[src/rtl/voice_blk_serializer.sv]
// Drains the four 16-byte windows of a 64-byte voice frame from the window selector as a valid/ready byte stream.
// Optional VOICE_SER_MARK_EN adds out_sof/out_eof frame markers aligned with out_data.
module voice_blk_serializer #(
   parameter int NBYTES  = 16,
   parameter int NWIN    = 4,
   parameter int SEL_LAT = 1
) (
   input  logic                clk,
   input  logic                rst,
   input  logic                start,
   input  logic [8*NBYTES-1:0] in_data,
   output logic [1:0]          win_sel,
   output logic [7:0]          out_data,
   output logic                out_valid,
   input  logic                out_ready,
   output logic                busy,
   output logic                frame_done
`ifdef VOICE_SER_MARK_EN
   ,
   output logic                out_sof,
   output logic                out_eof
`endif
);

   localparam int BW = (NBYTES > 1) ? $clog2(NBYTES) : 1;
   localparam int WW = (NWIN > 1) ? $clog2(NWIN) : 1;
   localparam int SW = (SEL_LAT > 0) ? $clog2(SEL_LAT + 1) : 1;

   typedef enum logic [1:0] {IDLE, SETTLE, LOAD, SHIFT} state_t;

   state_t              state_q, state_d;
   logic [SW-1:0]       settle_q, settle_d;
   logic [BW-1:0]       byte_q, byte_d;
   logic [WW-1:0]       wcnt_q, wcnt_d;
   logic [1:0]          sel_q, sel_d;
   logic [8*NBYTES-1:0] shift_q, shift_d;
   logic [7:0]          data_q, data_d;
   logic                valid_q, valid_d;
   logic                busy_q, busy_d;
   logic                done_q, done_d;
`ifdef VOICE_SER_MARK_EN
   logic                sof_q, sof_d;
   logic                eof_q, eof_d;
`endif

   logic last_byte, last_win, accept;
   assign last_byte = (byte_q == BW'(NBYTES - 1));
   assign last_win  = (wcnt_q == WW'(NWIN - 1));
   assign accept    = valid_q && out_ready;

   always_ff @(posedge clk or posedge rst) begin
      if (rst) begin
         state_q  <= IDLE;
         settle_q <= '0;
         byte_q   <= '0;
         wcnt_q   <= '0;
         sel_q    <= '0;
         shift_q  <= '0;
         data_q   <= '0;
         valid_q  <= 1'b0;
         busy_q   <= 1'b0;
         done_q   <= 1'b0;
`ifdef VOICE_SER_MARK_EN
         sof_q    <= 1'b0;
         eof_q    <= 1'b0;
`endif
      end else begin
         state_q  <= state_d;
         settle_q <= settle_d;
         byte_q   <= byte_d;
         wcnt_q   <= wcnt_d;
         sel_q    <= sel_d;
         shift_q  <= shift_d;
         data_q   <= data_d;
         valid_q  <= valid_d;
         busy_q   <= busy_d;
         done_q   <= done_d;
`ifdef VOICE_SER_MARK_EN
         sof_q    <= sof_d;
         eof_q    <= eof_d;
`endif
      end
   end

   always_comb begin
      state_d  = state_q;
      settle_d = settle_q;
      byte_d   = byte_q;
      wcnt_d   = wcnt_q;
      sel_d    = sel_q;
      shift_d  = shift_q;
      data_d   = data_q;
      valid_d  = valid_q;
      busy_d   = busy_q;
      done_d   = 1'b0;
`ifdef VOICE_SER_MARK_EN
      sof_d    = sof_q;
      eof_d    = eof_q;
`endif
      case (state_q)
         IDLE: begin
            if (start) begin
               sel_d    = 2'd0;
               wcnt_d   = '0;
               settle_d = SW'(SEL_LAT);
               busy_d   = 1'b1;
               state_d  = SETTLE;
            end
         end
         SETTLE: begin
            // Wait out the selector's registered latency before sampling in_data.
            if (settle_q == '0) state_d = LOAD;
            else                settle_d = settle_q - SW'(1);
         end
         LOAD: begin
            shift_d = in_data;
            data_d  = in_data[8*NBYTES-1 -: 8];
            valid_d = 1'b1;
            byte_d  = '0;
            state_d = SHIFT;
`ifdef VOICE_SER_MARK_EN
            sof_d   = (wcnt_q == '0);
            eof_d   = last_win && (NBYTES == 1);
`endif
         end
         SHIFT: begin
            if (accept) begin
               if (!last_byte) begin
                  shift_d = shift_q << 8;
                  data_d  = shift_d[8*NBYTES-1 -: 8];
                  byte_d  = byte_q + BW'(1);
`ifdef VOICE_SER_MARK_EN
                  sof_d   = 1'b0;
                  eof_d   = last_win && ((byte_q + BW'(1)) == BW'(NBYTES - 1));
`endif
               end else if (!last_win) begin
                  valid_d  = 1'b0;
                  wcnt_d   = wcnt_q + WW'(1);
                  sel_d    = sel_q + 2'd1;
                  settle_d = SW'(SEL_LAT);
                  state_d  = SETTLE;
`ifdef VOICE_SER_MARK_EN
                  sof_d    = 1'b0;
                  eof_d    = 1'b0;
`endif
               end else begin
                  valid_d = 1'b0;
                  busy_d  = 1'b0;
                  done_d  = 1'b1;
                  sel_d   = 2'd0;
                  wcnt_d  = '0;
                  state_d = IDLE;
`ifdef VOICE_SER_MARK_EN
                  sof_d   = 1'b0;
                  eof_d   = 1'b0;
`endif
               end
            end
         end
         default: state_d = IDLE;
      endcase
   end

   assign win_sel    = sel_q;
   assign out_data   = data_q;
   assign out_valid  = valid_q;
   assign busy       = busy_q;
   assign frame_done = done_q;
`ifdef VOICE_SER_MARK_EN
   assign out_sof    = sof_q;
   assign out_eof    = eof_q;
`endif

endmodule

[config.mk]
export PLATFORM = asap7
export DESIGN_NAME = voice_blk_serializer
export DESIGN_NICKNAME = d
export VERILOG_FILES = /design/src/rtl/voice_blk_serializer.sv
export SDC_FILE = /design/constraint.sdc
export NUM_CORES = 1
export LEC_CHECK = 0
export ABC_AREA = 1
export BUFFER_PORTS_ARGS = -buffer_cell BUFx2_ASAP7_75t_R
export CAP_MARGIN = 20
export CORE_ASPECT_RATIO = 0.75
export CORE_MARGIN = 1.5
export CORE_UTILIZATION = 62
export CORNER = TC
export CTS_CLUSTER_SIZE = 8
export DETAILED_ROUTE_END_ITERATION = 10
export PLACE_DENSITY = 0.95
export SKIP_CTS_REPAIR_TIMING = 1
export SKIP_LAST_GASP = 1
export SYNTH_ARGS = -nofsm -noshare
export SYNTH_HDL_FRONTEND = slang
export SYNTH_SLANG_ARGS = --single-unit
[constraint.sdc]
# times in ps, capacitances in fF
create_clock -name clk -period 620 [get_ports clk]
set_input_delay 0 -clock clk [delete_from_list [all_inputs] [get_ports clk]]
set_output_delay 0 -clock clk [all_outputs]
set_load 1 [all_outputs]
### Yosys cells after proc, flatten, opt, wreduce, memory -nomap -nowiden

Index checks and enable logic that the tools add are counted.

* register bits after elaboration: 142
* bits of input ports: 132
* logic and storage cells: 78

* add/subtract/negate cells: 4
* eq/ne operators: 12
* mux-type cells: 41
* reductions and logical operators: 11

Operators by type and width (number)
* $mux W120: 2
* $pmux W120 S2: 1
* $mux W2: 11
* $mux W8: 2
* $pmux W8 S2: 1
* $mux W1: 15
* $ne A2 B2 Y1 const B: 7
* $reduce_and A5 Y1: 2
* $mux W4: 2
* $pmux W2 S2: 2
* $pmux W2 S4: 1
* $pmux W4 S2: 1
* $reduce_and A4 Y1: 2
* $eq A2 B2 Y1 const B: 3
* $reduce_and A3 Y1: 2
* $add A2 B1 Y2 const B: 2
* $add A4 B1 Y4 const B: 1
* $eq A4 B4 Y1 const B: 1
* $pmux W1 S2: 2
* $reduce_bool A2 Y1: 2
* $pmux W1 S3: 1
* $reduce_bool A3 Y1: 1
* $eq A2 B1 Y1 const B: 1
* $logic_not A2 Y1: 1
* 2 further kinds: 2

### Logic depth before layout (Yosys ltp)

* depth in word-level cells: 5
* depth in mapped cells: 8

### Worst setup path before layout

Ideal clock, no wire load.

* path kind: flip-flop to flip-flop
* start: register state_q[1]
* end: register shift_q[100]
* setup time: 27.5 ps
* arrival: 252.0 ps
* required time: 592.5 ps
* slack: 340.5 ps
* stages on the path, launching flop included: 8
* buffers on the path: 3
* cell sequence: DFFASRHQNx1 INVx2 NAND2x2 OAI21x1 BUFx3 BUFx12f BUFx6f OAI21x1

* cells in the longest elaborated chain, start to end: 3
* elaborated cells on any way between the ends: 7
* those cells by class: eq/ne (4); mux (1); reduce/logical (2)

Ends and longest elaborated chain
* start: declaration: RTL line 31 `state_t state_q, state_d;`
* start signal: assignment: RTL line 68 `state_q <= state_d;`
* $eq A2 B2 Y1: RTL line 100 `case (state_q)`
* $ne A2 B2 Y1 (no line) / $reduce_bool A2 Y1 (equally long branches)
* $reduce_and A3 Y1 (no line)
* end signal: assignment: RTL line 73 `shift_q <= shift_d;`
* end: declaration: RTL line 36 `logic [8*NBYTES-1:0] shift_q, shift_d;`

Several ways; a longest one is shown, not always the timed one.
A chain may end at the register's enable or synchronous reset.

### Worst setup path after layout

* start: register state_q[1]
* end: register shift_q[86]

Same word-level chain as after synthesis.

==> summary.txt <==
Die
  • Die height: 14.8 um
  • IO Count: 145
  • Chip width: 18.8 um
  • Core Area: 183 sq um
  • Cell Rows: 43
  • Starting Density: 0.634
  • Full die area: 279 sq um

Worst setup path
  • Worst R2R Setup Slack: 89 ps
  • Critical path class: reg -> reg
  • Startpoint Class: flop
  • Worst path bufs/invs: 2
  • Most common cell on crit path: OAI21x1
  • Slowest Stage Delay on Critical Path: 86 ps
  • Req. time, crit path: 688 ps
  • Crit-path cells: INVx2 -> NAND2x2 -> OAI21x1 -> BUFx24 -> NAND2x1 -> OAI21x1
  • Crit path DAT: 600 ps
  • Worst path top cell family by delay: simple AND/OR/NAND/NOR gates
  • Critical Path Slowest Stage Cell: OAI21x1
  • Crit. End Element: flop
  • Critical Path Fanout Max: 147

Route
  • Post-Route WL: 2620 um
  • Initial drt markers: 268
  • DR WL/cell: 1.92 um
  • M2 WL: 816 um
  • DRT antenna net count: 0
  • Vias: 8990
  • M4 WL post-DR: 325 um
  • Vias per std cell: 6.58
  • M3 WL post-DR: 1370 um
  • Drt pass-1 iters: 4
  • DRC viols: 0

Yosys
  • Syn Inst Count: 787
  • #FFs+latches synth: 142
  • Synth top area share: 0.464
  • Top-count cell post-synth: NAND2x1
  • Largest area contributor in the synthesized netlist: DFFASRHQNx1
  • Area contributors post-synth: DFFASRHQNx1 46%, NAND2x1 19%, OAI21x1 13%
  • Post-synth top cells: 257 x NAND2x1, 142 x DFFASRHQNx1, 132 x OAI21x1
  • Syn_area_per_cell: 0.147 sq um
  • Synth Cell Area: 116 sq um
  • Main synth FF type: DFFASRHQNx1
  • Asr flop ratio synth: 1.00
  • Ys Warns: 1
  • Netlist cell types: 25
  • Sequential area share after synthesis: 0.464

STA
  • Tcrit/Tclk final: 0.857
  • Pins Over Slew Limit: 39
  • Crit path time final: 531 ps
  • Worst Skew: 5.25 ps
  • RSZ-0062 raised after global routing: no
  • Worst hold slack: -40.0 ps
  • Slew headroom: -0.163
  • Setup TNS: 0 ps
  • Hold Fails Final Rpt: 162
  • Fmax achieved: 1.88 GHz
  • Tightest Pin Transition: 372 ps
  • Setup violations, final: 0

Finish
  • Number of diodes: 0
  • Net count, final: 1401
  • Area grow syn2layout: 32.0%
  • Cell area after layout: 153 sq um
  • Fraction of layout cells with a size suffix above 1: 0.423

Clocking
  • H-tree Lvls: 4
  • Later-pin clock latency in the skew report: 84 ps
  • Clk pin slew, worst setup/hold paths: 17 ps
  • Clock tree buffer depth: 2
  • CTS Buf Count: 17
  • Clk root buf: BUFx4
  • TritonCTS clock tree: built
  • Clock sinks: 142

Global route
  • First-pass GRT wire length: 3460 um
  • Pin count of the biggest net entering global routing: 148
  • Vias in the first global route: 7282
  • GRT Residual Overflow: 0
  • Tot GR Track Use: 0.0939

Run status
  • Failing checks: negative hold slack, max-slew violations
  • Outcome: finished with violations

Job
  • Maxcap violations: 0

Placement
  • RePlAce Congestion: 0.547
  • Placed Area: 131 sq um
  • Post-detail-place hpwl: 1520 um
  • Port-buffer cells: 144

Pwr
  • Peak VDD IR: 5.89 mV
  • PD cells: 7790 nW/um^2
  • LEAKAGE: 0.123 uW

Hold path
  • Worst min path class: in -> reg
## cell type report
type	instances	area, sq um
multi-input combinational	556	55.8
sequential	142	53.8
inverter	32	1.47
tie	142	6.21
timing repair buffer	378	28.3
tap	86	2.51
fill	702	29.9
clock inverter	7	0.612
clock buffer	23	4.43
## final timing paths
path | depth (start not counted) | to | from
setup / recovery | 6 | shift_q[86]$_DFFE_PP0P_ | state_q[1]$_DFFE_PP0P_
max in group asynchronous | 3 | shift_q[115]$_DFFE_PP0P_ | rst
setup reg to reg | 6 | shift_q[86]$_DFFE_PP0P_ | state_q[1]$_DFFE_PP0P_
hold / removal | 4 | shift_q[46]$_DFFE_PP0P_ | in_data[46]
hold reg to reg | 1 | out_data[2]$_DFFE_PP0P_ | out_data[2]$_DFFE_PP0P_
min in group asynchronous | 2 | shift_q[69]$_DFFE_PP0P_ | rst
## state kept, by name (all words and copies together) (netlist names)
register    count
byte_q          4
frame_done      1
wcnt_q          2
out_data        8
state_q         2
shift_q       120
out_valid       1
settle_q        1
win_sel         2
busy            1
## cells in the final DEF (no fill, tap or decap)
cell type | Yosys | final
BUFx4 | 0 | 1
OAI22x1 | 8 | 8
OR3x1 | 1 | 1
BUFx3 | 15 | 2
TIEHIx1 | 1 | 142
DFFASRHQNx1 | 142 | 142
XNOR2x2 | 2 | 2
INVx5 | 0 | 2
OAI21x1 | 132 | 132
BUFx6f | 6 | 1
BUFx24 | 0 | 1
INVx4 | 0 | 4
NAND3x1 | 4 | 4
INVx1 | 30 | 29
OA21x2 | 120 | 120
AOI22x1 | 2 | 2
BUFx2 | 34 | 373
AND2x2 | 6 | 6
NAND2x1 | 257 | 257
NOR2x2 | 1 | 1
BUFx8 | 0 | 1
NAND2x2 | 1 | 1
NOR3x1 | 2 | 2
NOR2x1 | 11 | 11
AOI21x1 | 6 | 6
AO21x1 | 1 | 1
AND3x1 | 1 | 1
INVx2 | 2 | 2
BUFx10 | 0 | 22
INVx3 | 0 | 2
AOI211x1 | 1 | 1
## layer usage
metal,vias to the layer above,share of wire,global-route usage
M7,-,0,0
M6,0,0,0
M5,0,0.042,0.0366
M4,111,0.12,0.0405
M3,637,0.52,0.168
M2,4850,0.31,0.222
M1,3392,-,-
## power breakdown
group	internal [uW]	switching [uW]
sequential	325	81.6
combinational	265	261
clock	152	109
total	741	452
## metrics by stage
step           setup WS, ps  total power, uW   util  hold slack, ps  cells
2_1_floorplan           236              817      -            4.49    928
3_3_place_gp            219              846  0.718            22.7   1108
3_5_place_dp            214              855  0.718            23.6   1108
4_1_cts                 211             1110  0.746           -66.3   1138
5_1_grt                 143             1230  0.836           -44.1   1366
6_report               88.5             1190  0.836           -40.0   1366
## cell families after synthesis
family,Yosys count,synth area share
buffers and inverters,88,0.0548
xor gates and xnor gates,2,0.00276
other,1,0.000377
DFF,142,0.464
and+or+nand+nor,284,0.219
AOI/OAI and AO/OA,270,0.259
## worst min-delay path, stage by stage
cell     delay [ps]
BUFx2            15
OA21x2           23
NAND2x1          12
OAI21x1           9
(Power assumes the default switching activity.)
